File: src/rtl/alu_pkg.sv
// alu_pkg: shared BCD constants and the digit-serial subtractor state type
package alu_pkg;

    typedef enum logic [1:0] {DS_IDLE, DS_RUN, DS_DONE} dsub_state_t;

    localparam int BCD_DIGIT_W = 4;
    localparam logic [3:0] BCD_MAX = 4'd9;
    localparam int BCD_RADIX = 10;

endpackage

File: src/rtl/bcd_digit_sub.sv
// bcd_digit_sub: one BCD digit of a - b - borrow, with borrow out and non-BCD flag
module bcd_digit_sub
    import alu_pkg::*;
(
    input  logic [BCD_DIGIT_W-1:0] a_i,
    input  logic [BCD_DIGIT_W-1:0] b_i,
    input  logic                   br_i,
    output logic [BCD_DIGIT_W-1:0] digit_o,
    output logic                   br_o,
    output logic                   err_o
);

    logic [5:0] diff;
    logic [5:0] fixed;

    // a negative raw difference borrows one radix from the next digit
    always_comb begin
        diff = {2'b00, a_i} - {2'b00, b_i} - {5'd0, br_i};
        fixed = diff + 6'(BCD_RADIX);
        br_o = diff[5];
        digit_o = diff[5] ? fixed[3:0] : diff[3:0];
        err_o = (a_i > BCD_MAX) | (b_i > BCD_MAX);
    end

endmodule

File: src/rtl/alu_dsub_serial.sv
// alu_dsub_serial: digit-serial BCD subtractor, LS digit first, start/busy/done handshake
module alu_dsub_serial
    import alu_pkg::*;
#(
    parameter int NDIGITS = 4,
    localparam int W = BCD_DIGIT_W * NDIGITS,
    localparam int CW = (NDIGITS > 1) ? $clog2(NDIGITS) : 1
) (
    input  logic         clk,
    input  logic         rst,
    input  logic         start_i,
    input  logic [W-1:0] a_i,
    input  logic [W-1:0] b_i,
    input  logic         borrow_in_i,
    output logic         busy_o,
    output logic         done_o,
    output logic [W-1:0] result_o,
    output logic         borrow_out_o,
    output logic         zero_o,
    output logic         bcd_err_o
);

    dsub_state_t state_q;
    logic [CW-1:0] cnt_q;
    logic [W-1:0] a_q, b_q, result_q, result_d;
    logic br_q, busy_q, done_q, borrow_out_q, zero_q, bcd_err_q;
    logic [BCD_DIGIT_W-1:0] digit;
    logic br_nx, err;
    logic last;

    bcd_digit_sub u_digit (
        .a_i     (a_q[BCD_DIGIT_W*cnt_q +: BCD_DIGIT_W]),
        .b_i     (b_q[BCD_DIGIT_W*cnt_q +: BCD_DIGIT_W]),
        .br_i    (br_q),
        .digit_o (digit),
        .br_o    (br_nx),
        .err_o   (err)
    );

    // result with the current digit dropped into its slot
    always_comb begin
        result_d = result_q;
        result_d[BCD_DIGIT_W*cnt_q +: BCD_DIGIT_W] = digit;
        last = cnt_q == CW'(NDIGITS - 1);
    end

    // handshake FSM, digit counter and all registered outputs
    always_ff @(posedge clk) begin
        if (rst) begin
            state_q <= DS_IDLE;
            cnt_q <= '0;
            a_q <= '0;
            b_q <= '0;
            br_q <= 1'b0;
            result_q <= '0;
            busy_q <= 1'b0;
            done_q <= 1'b0;
            borrow_out_q <= 1'b0;
            zero_q <= 1'b0;
            bcd_err_q <= 1'b0;
        end else begin
            case (state_q)
                DS_RUN: begin
                    result_q <= result_d;
                    br_q <= br_nx;
                    bcd_err_q <= bcd_err_q | err;
                    if (last) begin
                        state_q <= DS_DONE;
                        busy_q <= 1'b0;
                        done_q <= 1'b1;
                        borrow_out_q <= br_nx;
                        zero_q <= result_d == '0;
                    end else begin
                        cnt_q <= cnt_q + 1'b1;
                    end
                end
                DS_IDLE, DS_DONE: begin
                    done_q <= 1'b0;
                    if (start_i) begin
                        state_q <= DS_RUN;
                        busy_q <= 1'b1;
                        a_q <= a_i;
                        b_q <= b_i;
                        br_q <= borrow_in_i;
                        cnt_q <= '0;
                        result_q <= '0;
                        zero_q <= 1'b0;
                        bcd_err_q <= 1'b0;
                    end else begin
                        state_q <= DS_IDLE;
                    end
                end
                default: state_q <= DS_IDLE;
            endcase
        end
    end

    assign busy_o = busy_q;
    assign done_o = done_q;
    assign result_o = result_q;
    assign borrow_out_o = borrow_out_q;
    assign zero_o = zero_q;
    assign bcd_err_o = bcd_err_q;

endmodule
File: config.mk
export PLATFORM = ihp-sg13g2
export DESIGN_NAME = alu_dsub_serial
export DESIGN_NICKNAME = d
export VERILOG_FILES = /design/src/rtl/alu_pkg.sv /design/src/rtl/bcd_digit_sub.sv /design/src/rtl/alu_dsub_serial.sv
export SDC_FILE = /design/constraint.sdc
export NUM_CORES = 1
export LEC_CHECK = 0
export BUFFER_PORTS_ARGS = -buffer_cell sg13g2_buf_2
export CELL_PAD_IN_SITES_DETAIL_PLACEMENT = 1
export CELL_PAD_IN_SITES_GLOBAL_PLACEMENT = 2
export CORE_MARGIN = 25
export CORE_UTILIZATION = 30
export DETAILED_ROUTE_END_ITERATION = 8
export PLACE_DENSITY_LB_ADDON = 0.1
export REMOVE_ABC_BUFFERS = 1
export SLEW_MARGIN = 0
export SYNTH_ARGS = -nofsm -noshare
export SYNTH_HDL_FRONTEND = slang
export SYNTH_HIERARCHICAL = 1
export SYNTH_SLANG_ARGS = --single-unit
File: constraint.sdc
create_clock -name clk -period 6.37 [get_ports clk]
set_clock_uncertainty 0.05 [all_clocks]
set_input_delay 1.5925 -clock clk [delete_from_list [all_inputs] [get_ports clk]]
set_output_delay 1.5925 -clock clk [all_outputs]
set_load 0.01 [all_outputs]
==> key figures, run 1 <==
Logic synthesis
  • Compound-Gate Fraction of Synth Area: 14.3%
  • XOR/XNOR Fraction of Synth Area: 1.76%
  • Synth top area share: 49.3%
  • Synth area leader: dfrbpq_1
  • Top cells by area, synth: dfrbpq_1 49%, nand2_1 11%, a21oi_1 8.3%
  • Synthesized instance count: 359
  • Top cells by count, synth: 84 x nand2_1, 58 x dfrbpq_1, 53 x a21oi_1, 32 x nor2_1
  • Most used DFF post-synth: dfrbpq_1
  • Simple-gate share of the synthesized area: 24.1%
  • Netlist cell types: 33
  • Syn. warnings: 4
  • Synthesized flop and latch total: 58
  • Post-synthesis sequential area ratio: 49.3%
  • Mapped cell area: 0.00576 mm²
  • Mux cell area share after synthesis: 6.87%
  • Largest family of logic cells by synthesized area: simple AND/OR/NAND/NOR gates
  • Syn Area/Cell: 16.0 µm²
  • Count leader, synth: nand2_1

Critical path
  • RR Startpoint: cnt_q[0]$_SDFFE_PP0P_
  • Slowest stage cell, crit path: mux4_1
  • Max incr delay on CP: 360 ps
  • WP buf/inv: 1
  • Reg2reg end: zero_o$_SDFFE_PP0P_
  • Register-to-Register Path Depth: 12
  • Reg2Reg Setup Slack: 3520 ps
  • Worst-path maximum fanout: 7
  • Worst path cell trace: buf_1 > mux4_1 > nor2b_2 > o21ai_1 > xnor2_1 > nor3_1 > mux2_1 > nand3b_1 > nor4_1 > and4_1 > o21ai_1 > o21ai_1
  • Critical Path Sink: zero_o$_SDFFE_PP0P_
  • Cell family with most CP delay: simple AND/OR/NAND/NOR gates
  • Critical path arrival: 3010 ps
  • CP startpoint kind: flop
  • Critical path depth: 12
  • Crit path kind: reg -> reg
  • CP startpoint: cnt_q[0]$_SDFFE_PP0P_
  • Critical Path Sink Type: flop
  • Req. time, crit path: 6530 ps
  • Critical Path Most Common Cell: o21ai_1

Floorplan
  • Die Span Y: 189 µm
  • Core area: 0.0187 mm²
  • Tap Count: 0
  • Die width: 189 µm
  • Row cnt: 36
  • Die area: 0.0356 mm²
  • Starting Density: 30.7%
  • Number of top-level pins: 57

Finish
  • Final Net Count: 534
  • Fraction of layout cells with a size suffix above 1: 16.1%
  • Post-Route Utilization: 38.0%
  • Non-filler cells, final: 502
  • Filler Cell Count: 1376
  • FF/Latch Area: 0.00284 mm²
  • Ant diodes: 0
  • Area growth syn-to-layout: 23.8%
  • Multi-input logic area: 0.00271 mm²

Drt
  • Via count: 2788
  • Drt drc: 0
  • Routed Antenna Nets: 0
  • DR iter-0 viols: 97
  • Vias per Instance: 5.55
  • Wire per inst: 26.8 µm
  • Pre-antenna DRT Iters: 4
  • Detailed-route wire length: 13.5 mm

Power
  • PwrDens: 134 mW/mm²
  • Sw power: 0.199 mW
  • Comb pwr share: 13.3%
  • Worst vdd ir: 1250 µV
  • Clock share of power: 32.0%
  • Internal Power: 0.755 mW
  • Switching Share: 20.8%
  • Leak: 708 nW
  • Sequential share of power: 54.7%

STA
  • Fin. max-slew vios: 0
  • Period utilization: 44.8%
  • Setup TNS: 0 ps
  • Endpoints failing setup: 0
  • Max_slew headroom: 80.8%
  • Tmin final: 2850 ps
  • Post-layout worst setup margin: 3520 ps
  • Slew @ Worst Pin: 483 ps
  • Max Clock Freq: 351 MHz
  • RSZ-0062 raised after global routing: no
  • Final Hold Violating Endpoints: 0
  • Max-fanout violation count: 1

Clock tree
  • Max clock buf depth: 2
  • CTS-repair resized insts: 0
  • Reg clk slew, reported paths: 30 ps
  • Clock sinks: 58
  • TritonCTS Buffers: 17
  • CTS tree: done
  • Setup Buffers After CTS: 0
  • Worst skew pair latency: 330 ps
  • Hold buffer count at CTS: 0
  • H-tree Lvls: 4
  • Clock Tree Root: buf_4

Place
  • Dpl hpwl: 10.7 mm
  • I/O Buffers: 56
  • Placed cell count: 479
  • Gpl congestion: 0.477
  • Place WS: 3310 ps

Global routing
  • Grt total ovfl: 0
  • Initial antenna violation count: 0
  • Total Routing Usage GR: 5.32%
  • Via count of the first global-routing pass: 3098
  • Pin count of the biggest net entering global routing: 17
  • First-pass GRT wire length: 21.2 mm

Run status
  • Failing checks: max-fanout violations
  • Outcome: complete, but fails checks

Worst hold path
  • Min-delay worst type: reg -> reg

Run
  • Max-cap viol count: 0
[registers in the layout, summed over array words and instances (netlist names)]
| signal | flops |
|---|---|
| a_q | 16 |
| done_o | 1 |
| br_q | 1 |
| busy_o | 1 |
| zero_o | 1 |
| result_o | 16 |
| cnt_q | 2 |
| bcd_err_o | 1 |
| borrow_out_o | 1 |
| state_q | 2 |
| b_q | 16 |
[cell usage in the layout, fill, tap and decap left out, drive strengths merged, types with 10 or more instances in the layout]
cell type / count
a21oi: 55
a22oi: 10
buf: 101
dfrbpq: 58
inv: 10
nand2: 85
nand2b: 10
nand3: 10
nor2: 33
o21ai: 15
tiehi: 58
[per-stage QoR]
stage	power (mW)	instance area (µm²)	hold slack, ps
2_1_floorplan	0.608	5990	221
3_3_place_gp	0.653	6710	239
3_5_place_dp	0.655	6710	245
4_1_cts	0.965	7130	255
5_1_grt	0.999	7130	267
6_report	0.955	7130	251
[logic make-up (layout without fill, tap and decap cells)]
logic type             count (synthesis)  in the layout
flip-flops                            58             58
AND/OR/NAND/NOR                      170            170
XOR/XNOR                               7              7
multiplexers                          13             13
AO/OA/AOI/OAI                         85             85
buffers and inverters                 25            111
other                                  1             58
[worst register-to-register path, stage by stage (launching register included)]
cell and delay (ps):
dfrbpq_1 330, buf_1 290, mux4_1 370, nor2b_2 120, o21ai_1 280, xnor2_1 200
nor3_1 80, mux2_1 160, nand3b_1 280, nor4_1 220, and4_1 210, o21ai_1 50
o21ai_1 80
[worst min-delay path by stage]
stage | from | end | slack (ps) | cells past startpoint
final | a_q[14]$_SDFFE_PP0P_ | a_q[14]$_SDFFE_PP0P_ | 250 | 2
after global routing | b_q[0]$_SDFFE_PP0P_ | b_q[0]$_SDFFE_PP0P_ | 270 | 2
after CTS | a_q[13]$_SDFFE_PP0P_ | a_q[13]$_SDFFE_PP0P_ | 260 | 2
after detailed placement | b_q[15]$_SDFFE_PP0P_ | b_q[15]$_SDFFE_PP0P_ | 250 | 2
after global placement | a_q[12]$_SDFFE_PP0P_ | a_q[12]$_SDFFE_PP0P_ | 240 | 2
after floorplan | a_q[4]$_SDFFE_PP0P_ | a_q[4]$_SDFFE_PP0P_ | 220 | 2
[per-layer routing]
layer	wire length (µm)	share of wire [%]	GRT usage, %	up-vias
Metal5	0	0	0	-
Metal4	68	0.50	0	0
Metal3	6000	44	8.59	22
Metal2	7410	55	13.2	1243
Metal1	-	-	-	1523
[final cells by class]
cell class | instances | share of cell area (%)
sequential | 58 | 39.8
clock buffer | 17 | 5.50
timing repair buffer | 84 | 9.97
tie | 58 | 5.90
inverter | 4 | 0.305
clock inverter | 6 | 0.458
multi-input combinational | 275 | 38.0
[power groups by stage]
stage | clock network (mW) | logic [mW] | registers [mW]
floorplan | 0 | 0.0816 | 0.526
CTS | 0.314 | 0.128 | 0.522
global placement | 0 | 0.126 | 0.527
detailed placement | 0 | 0.128 | 0.527
finish | 0.305 | 0.127 | 0.522
global route | 0.332 | 0.144 | 0.523
Power figures use the tool's default switching activity.
==> run 2: changes to the inputs <==
--- a/config.mk
+++ b/config.mk
@@ -5,6 +5,7 @@
 export SDC_FILE = /design/constraint.sdc
 export NUM_CORES = 1
 export LEC_CHECK = 0
+export ABC_AREA = 1
 export BUFFER_PORTS_ARGS = -buffer_cell sg13g2_buf_2
 export CELL_PAD_IN_SITES_DETAIL_PLACEMENT = 1
 export CELL_PAD_IN_SITES_GLOBAL_PLACEMENT = 2
==> constraint.sdc (replaced) <==
create_clock -name clk -period 2.8 [get_ports clk]
set_clock_uncertainty 0.05 [all_clocks]
set_input_delay 0.7 -clock clk [delete_from_list [all_inputs] [get_ports clk]]
set_output_delay 0.7 -clock clk [all_outputs]
set_load 0.01 [all_outputs]
==> run 2 against run 1 <==
  * The run still ends with max-fanout violations unresolved
  * Worst setup slack got worse by 3100 ps
  * Core utilization barely moved
  * Via count rose by 4.3%
  * Critical path depth rose by 11
  * Wire length fell by 1.4%
  * Clock-buffer cell count did not move
  * Hold slack got worse by 12 ps
  * Maximum frequency rose by 18%
  * Synthesized area barely moved
  * Global-route usage fell by 0.12 points
  * Clock power rose by 130%
  * Combinational power rose to 3.0 times the previous value
  * Critical path type unchanged
  * Largest power group unchanged
==> key figures, run 2 <==
Run status
  • Outcome: complete, but fails checks
  • Failing checks: max-fanout violations

Place
  • Gpl congestion: 0.467
  • Dpl hpwl: 10.8 mm
  • I/O Buffers: 56

Clock tree
  • Setup Buffers After CTS: 0
  • Reg clk slew, reported paths: 30 ps
  • H-tree Lvls: 4
  • TritonCTS Buffers: 17
  • Worst skew pair latency: 340 ps
  • Clock Tree Root: buf_4
  • Max clock buf depth: 2
  • Hold buffer count at CTS: 0
  • CTS tree: done
  • CTS-repair resized insts: 0
  • Clock sinks: 58

Drt
  • Vias per Instance: 5.24
  • DR iter-0 viols: 81
  • Routed Antenna Nets: 0
  • Drt drc: 0
  • Via count: 2909
  • Pre-antenna DRT Iters: 6
  • Wire per inst: 24.0 µm
  • Detailed-route wire length: 13.3 mm

Power
  • Total Power: 2.30 mW
  • Leak: 697 nW
  • PwrDens: 322 mW/mm²
  • Worst vdd ir: 30200 µV

Critical path
  • Critical path arrival: 2580 ps
  • Crit path kind: reg -> reg
  • Req. time, crit path: 2970 ps
  • RR Startpoint: cnt_q[0]$_SDFFE_PP0P_
  • CP startpoint kind: flop
  • Worst-path maximum fanout: 7
  • CP startpoint: cnt_q[0]$_SDFFE_PP0P_
  • Reg2Reg Setup Slack: 380 ps
  • Critical Path Sink Type: flop

STA
  • Fin. max-slew vios: 0
  • Endpoints failing setup: 0
  • Period utilization: 86.3%
  • Max-fanout violation count: 1
  • Slew @ Worst Pin: 214 ps
  • RSZ-0062 raised after global routing: no
  • Max Clock Freq: 414 MHz
  • Max_slew headroom: 91.5%
  • Setup TNS: 0 ps
  • Tmin final: 2420 ps
  • Final Hold Violating Endpoints: 0

Finish
  • Ant diodes: 0
  • Multi-input logic area: 0.00241 mm²
  • Most frequent cells in the layout: 90 x nand2_1, 58 x dfrbpq_1, 58 x tiehi
  • FF/Latch Area: 0.00284 mm²
  • Filler Cell Count: 1434
  • Most common cell after layout, fill and taps aside: nand2_1
  • Final Net Count: 587
  • Fraction of layout cells with a size suffix above 1: 18.4%
  • Area growth syn-to-layout: 23.8%

Logic synthesis
  • Top cells by count, synth: 90 x nand2_1, 58 x dfrbpq_1, 53 x a21oi_1, 48 x inv_1, 44 x o21ai_1
  • Syn. warnings: 4
  • Synthesized instance count: 407
  • Post-synthesis sequential area ratio: 49.3%
  • Synthesized flop and latch total: 58
  • Mapped cell area: 0.00576 mm²
  • Count leader, synth: nand2_1
  • Synth top area share: 49.3%
  • Top cells by area, synth: dfrbpq_1 49%, nand2_1 11%, a21oi_1 8.3%
  • Most used DFF post-synth: dfrbpq_1
  • Netlist cell types: 25
  • Syn Area/Cell: 14.2 µm²
  • Synth area leader: dfrbpq_1

Global routing
  • Via count of the first global-routing pass: 3181
  • Grt total ovfl: 0
  • Total Routing Usage GR: 5.20%
  • Pin count of the biggest net entering global routing: 17
  • First-pass GRT wire length: 20.7 mm
  • Initial antenna violation count: 0

Floorplan
  • Tap Count: 0
  • Die Span Y: 189 µm
  • Die width: 189 µm
  • Number of top-level pins: 57
  • Die area: 0.0356 mm²
  • Starting Density: 30.7%
  • Row cnt: 36
  • Core area: 0.0187 mm²

Worst hold path
  • Hold Startpoint: b_q[6]$_SDFFE_PP0P_
  • Min-delay worst type: reg -> reg

Run
  • Max-cap viol count: 0
[run 2: final cells by class]
type | instances | area share, %
clock buffers | 17 | 5.49
flip-flops and latches | 58 | 39.8
multi-input cells | 275 | 33.7
tie cells | 58 | 5.90
repair buffers | 86 | 10.2
inverters | 55 | 4.42
clock inverters | 6 | 0.458
[run 2: worst max-delay path, cell delays in order (launching register included)]
cell      delay (ps)
dfrbpq_1         270
inv_4             80
nor2_2           160
buf_1            190
a22oi_1          100
nand2_1          110
inv_2             50
nand2_2           40
nand2_1          100
nor2_2           110
inv_2             50
nor2_2            50
nand2_1           70
nand2_2           80
nand2_1           60
nand2b_1          50
nand2_1          130
nand3_1           90
nand2_1           90
nor2_1            70
nand2_1           60
nor2b_1           90
nand3_1          100
nand2_1           40
[run 2: worst paths after layout]
path                                            end  cells past startpoint
worst max-delay path            zero_o$_SDFFE_PP0P_                     23
worst min-delay path            b_q[6]$_SDFFE_PP0P_                      2
worst max register to register  zero_o$_SDFFE_PP0P_                     23
worst min register to register  b_q[6]$_SDFFE_PP0P_                      2
[run 2: per-stage QoR]
step	area [µm²]	worst slack, ps	instances	hold WS (ps)	utilization, %
3_5_place_dp	6710	356	532	232	35.8
4_1_cts	7140	344	555	242	38.1
6_report	7140	383	555	239	38.1
5_1_grt	7140	46.2	555	258	38.1
3_3_place_gp	6710	433	532	228	35.8
2_1_floorplan	5990	823	446	217	-
[run 2: power by group]
group / internal [mW] / total, mW / switching, mW
sequential: 1.19 / 1.22 / 0.0263
combinational: 0.132 / 0.384 / 0.252
clock: 0.437 / 0.696 / 0.259
[run 2: cell families (layout without fill, tap and decap cells)]
family                    after synthesis  in the layout  share of synthesized area [%]
other                                   1             58                          0.126
buffers and inverters                  73            164                           8.81
and+or+nand+nor                       155            155                           21.8
xor gates and xnor gates                6              6                           1.51
DFF                                    58             58                           49.3
AOI/OAI and AO/OA                     114            114                           18.5
[run 2: metal layers]
metal | share of wire [%] | vias to the layer above | GRT usage [%] | wire length (µm)
Metal5 | 0 | - | 0 | 0
Metal1 | - | 1608 | - | -
Metal4 | 0.21 | 0 | 0 | 28
Metal3 | 42 | 10 | 7.80 | 5520
Metal2 | 58 | 1291 | 13.6 | 7740
==> run 3: changes to the inputs <==
--- a/config.mk
+++ b/config.mk
@@ -9,6 +9,7 @@
 export BUFFER_PORTS_ARGS = -buffer_cell sg13g2_buf_2
 export CELL_PAD_IN_SITES_DETAIL_PLACEMENT = 1
 export CELL_PAD_IN_SITES_GLOBAL_PLACEMENT = 2
+export CORE_ASPECT_RATIO = 1.1
 export CORE_MARGIN = 25
 export CORE_UTILIZATION = 30
 export DETAILED_ROUTE_END_ITERATION = 8
==> run 3 against run 2 <==
  * Largest cell class unchanged
  * First-iteration DRC count grew 3.7%
  * Sequential power about the same
  * Clock power increased by 71%
  * Hold slack worse by 2.1 ps
  * Global-route usage increased by 0.093 points
  * Die area barely moved
  * The run still ends with max-fanout violations unresolved
  * Design area increased by 4.9%
==> key figures, run 3 (synthesis results as in run 2) <==
Run status
  • Outcome: complete, but fails checks
  • Failing checks: max-fanout violations

STA
  • RSZ-0062 raised after global routing: no
  • Tmin final: 2480 ps
  • Period utilization: 88.5%
  • Fin. max-slew vios: 0
  • Final Hold Violating Endpoints: 0
  • Max Clock Freq: 404 MHz
  • Max_slew headroom: 91.6%
  • Max-fanout violation count: 1
  • Setup TNS: 0 ps
  • Endpoints failing setup: 0
  • Slew @ Worst Pin: 210 ps

Critical path
  • Critical Path Sink Type: flop
  • Critical path arrival: 2600 ps
  • Req. time, crit path: 2920 ps
  • Reg2Reg Setup Slack: 320 ps
  • Crit path kind: reg -> reg
  • Worst-path maximum fanout: 8
  • CP startpoint kind: flop

Power
  • Clock share of power: 42.6%
  • Internal Power: 2.18 mW
  • Sequential share of power: 43.6%
  • Switching Share: 21.8%
  • Leak: 696 nW
  • Total Power: 2.79 mW
  • Sw power: 0.608 mW
  • Comb pwr share: 13.8%
  • Worst vdd ir: 8760 µV
  • PwrDens: 373 mW/mm²

Run
  • Max-cap viol count: 0

Drt
  • Drt drc: 0
  • Detailed-route wire length: 13.3 mm
  • Wire per inst: 23.9 µm
  • Routed Antenna Nets: 0
  • Pre-antenna DRT Iters: 4
  • Via count: 2897
  • WL Metal2: 7.82 mm
  • DR WL Metal4: 53 µm
  • DR iter-0 viols: 84
  • Vias per Instance: 5.23
  • Metal3 wire length: 5.39 mm

Clock tree
  • CTS tree: done
  • Hold buffer count at CTS: 0
  • TritonCTS Buffers: 17
  • Max clock buf depth: 2
  • CTS-repair resized insts: 0
  • H-tree Lvls: 4
  • Worst skew pair latency: 300 ps
  • Setup Buffers After CTS: 0
  • Clock Tree Root: buf_8
  • Clock sinks: 58
  • Reg clk slew, reported paths: 30 ps

Place
  • Dpl hpwl: 10.6 mm
  • I/O Buffers: 56
  • Gpl congestion: 0.487

Worst hold path
  • Min-delay worst type: reg -> reg

Floorplan
  • Row cnt: 38
  • Number of top-level pins: 57
  • Tap Count: 0
  • Starting Density: 30.5%
  • Die area: 0.0356 mm²
  • Core area: 0.0189 mm²
  • Die Span Y: 195 µm
  • Die width: 182 µm

Global routing
  • Total Routing Usage GR: 5.29%
  • Pin count of the biggest net entering global routing: 17
  • Via count of the first global-routing pass: 3176
  • First-pass GRT wire length: 20.8 mm
  • Initial antenna violation count: 0
  • Grt total ovfl: 0

Finish
  • Most frequent cells in the layout: 90 x nand2_1, 58 x dfrbpq_1, 58 x tiehi
  • Most common cell after layout, fill and taps aside: nand2_1
  • Ant diodes: 0
  • Filler Cell Count: 1404
  • Fraction of layout cells with a size suffix above 1: 18.4%
  • Area growth syn-to-layout: 29.9%
  • Final Net Count: 586
==> run 3: changes by cell type in the layout (fill, tap and decap cells not counted) <==
cell,change
buf_16,+16
buf_8,-15
buf_1,-1
buf_4,-1
==> run 3: through the flow <==
step           hold WS (ps)  std cells  cell area, µm²  utilization, %  worst slack (ps)
4_1_cts                 240        554            7490            39.6               267
5_1_grt                 257        554            7490            39.6              9.58
2_1_floorplan           217        446            5990               -               823
3_3_place_gp            228        531            6710            35.5               325
3_5_place_dp            231        531            6710            35.5               310
6_report                237        554            7490            39.6               323
==> run 3: critical path: stages (launching register included) <==
cell and delay (ps):
dfrbpq_1 240, buf_2 160, nand2_2 120, inv_1 200, a22oi_1 110, nand2_1 110, inv_2 40, nand2_2 40
and2_2 110, nand2_2 50, nor2_2 80, inv_2 50, nor2_2 50, nand2_1 70, nand2_2 80, nand2_1 60
nand2_1 40, nand2_1 120, nand3_1 120, nand2_1 90, nor2_1 100, nand2_1 70, nor2_1 80, nand3_1 80
nand2_1 40
==> run 3: power by group through the flow <==
stage | Sequential [mW] | Clock (mW) | Combinational [mW]
global route | 1.22 | 1.26 | 0.441
detailed placement | 1.23 | 0 | 0.389
finish | 1.22 | 1.19 | 0.384
global placement | 1.23 | 0 | 0.382
CTS | 1.22 | 1.22 | 0.390
floorplan | 1.22 | 0 | 0.261
==> run 3: cell type report <==
| type | instances | area, µm² | area share [%] |
|---|---|---|---|
| Clock buffer | 17 | 749 | 10.0 |
| Sequential cell | 58 | 2840 | 37.9 |
| Inverter | 55 | 316 | 4.22 |
| Multi-Input combinational cell | 275 | 2410 | 32.2 |
| Timing Repair Buffer | 85 | 720 | 9.62 |
| Clock inverter | 6 | 32.7 | 0.436 |
| Tie cell | 58 | 421 | 5.62 |
==> run 3: path summary, 6_finish.rpt <==
kind,start,end,cells past startpoint
worst max-delay path,cnt_q[1]$_SDFFE_PP0P_,zero_o$_SDFFE_PP0P_,24
worst min-delay path,b_q[7]$_SDFFE_PP0P_,b_q[7]$_SDFFE_PP0P_,2
worst max register to register,cnt_q[1]$_SDFFE_PP0P_,zero_o$_SDFFE_PP0P_,24
worst min register to register,b_q[7]$_SDFFE_PP0P_,b_q[7]$_SDFFE_PP0P_,2
==> run 3: layer usage <==
layer   global-route usage, %  share of wire [%]
Metal2                   14.0                 59
Metal5                      0                  0
Metal4                      0               0.40
Metal3                   7.86                 41
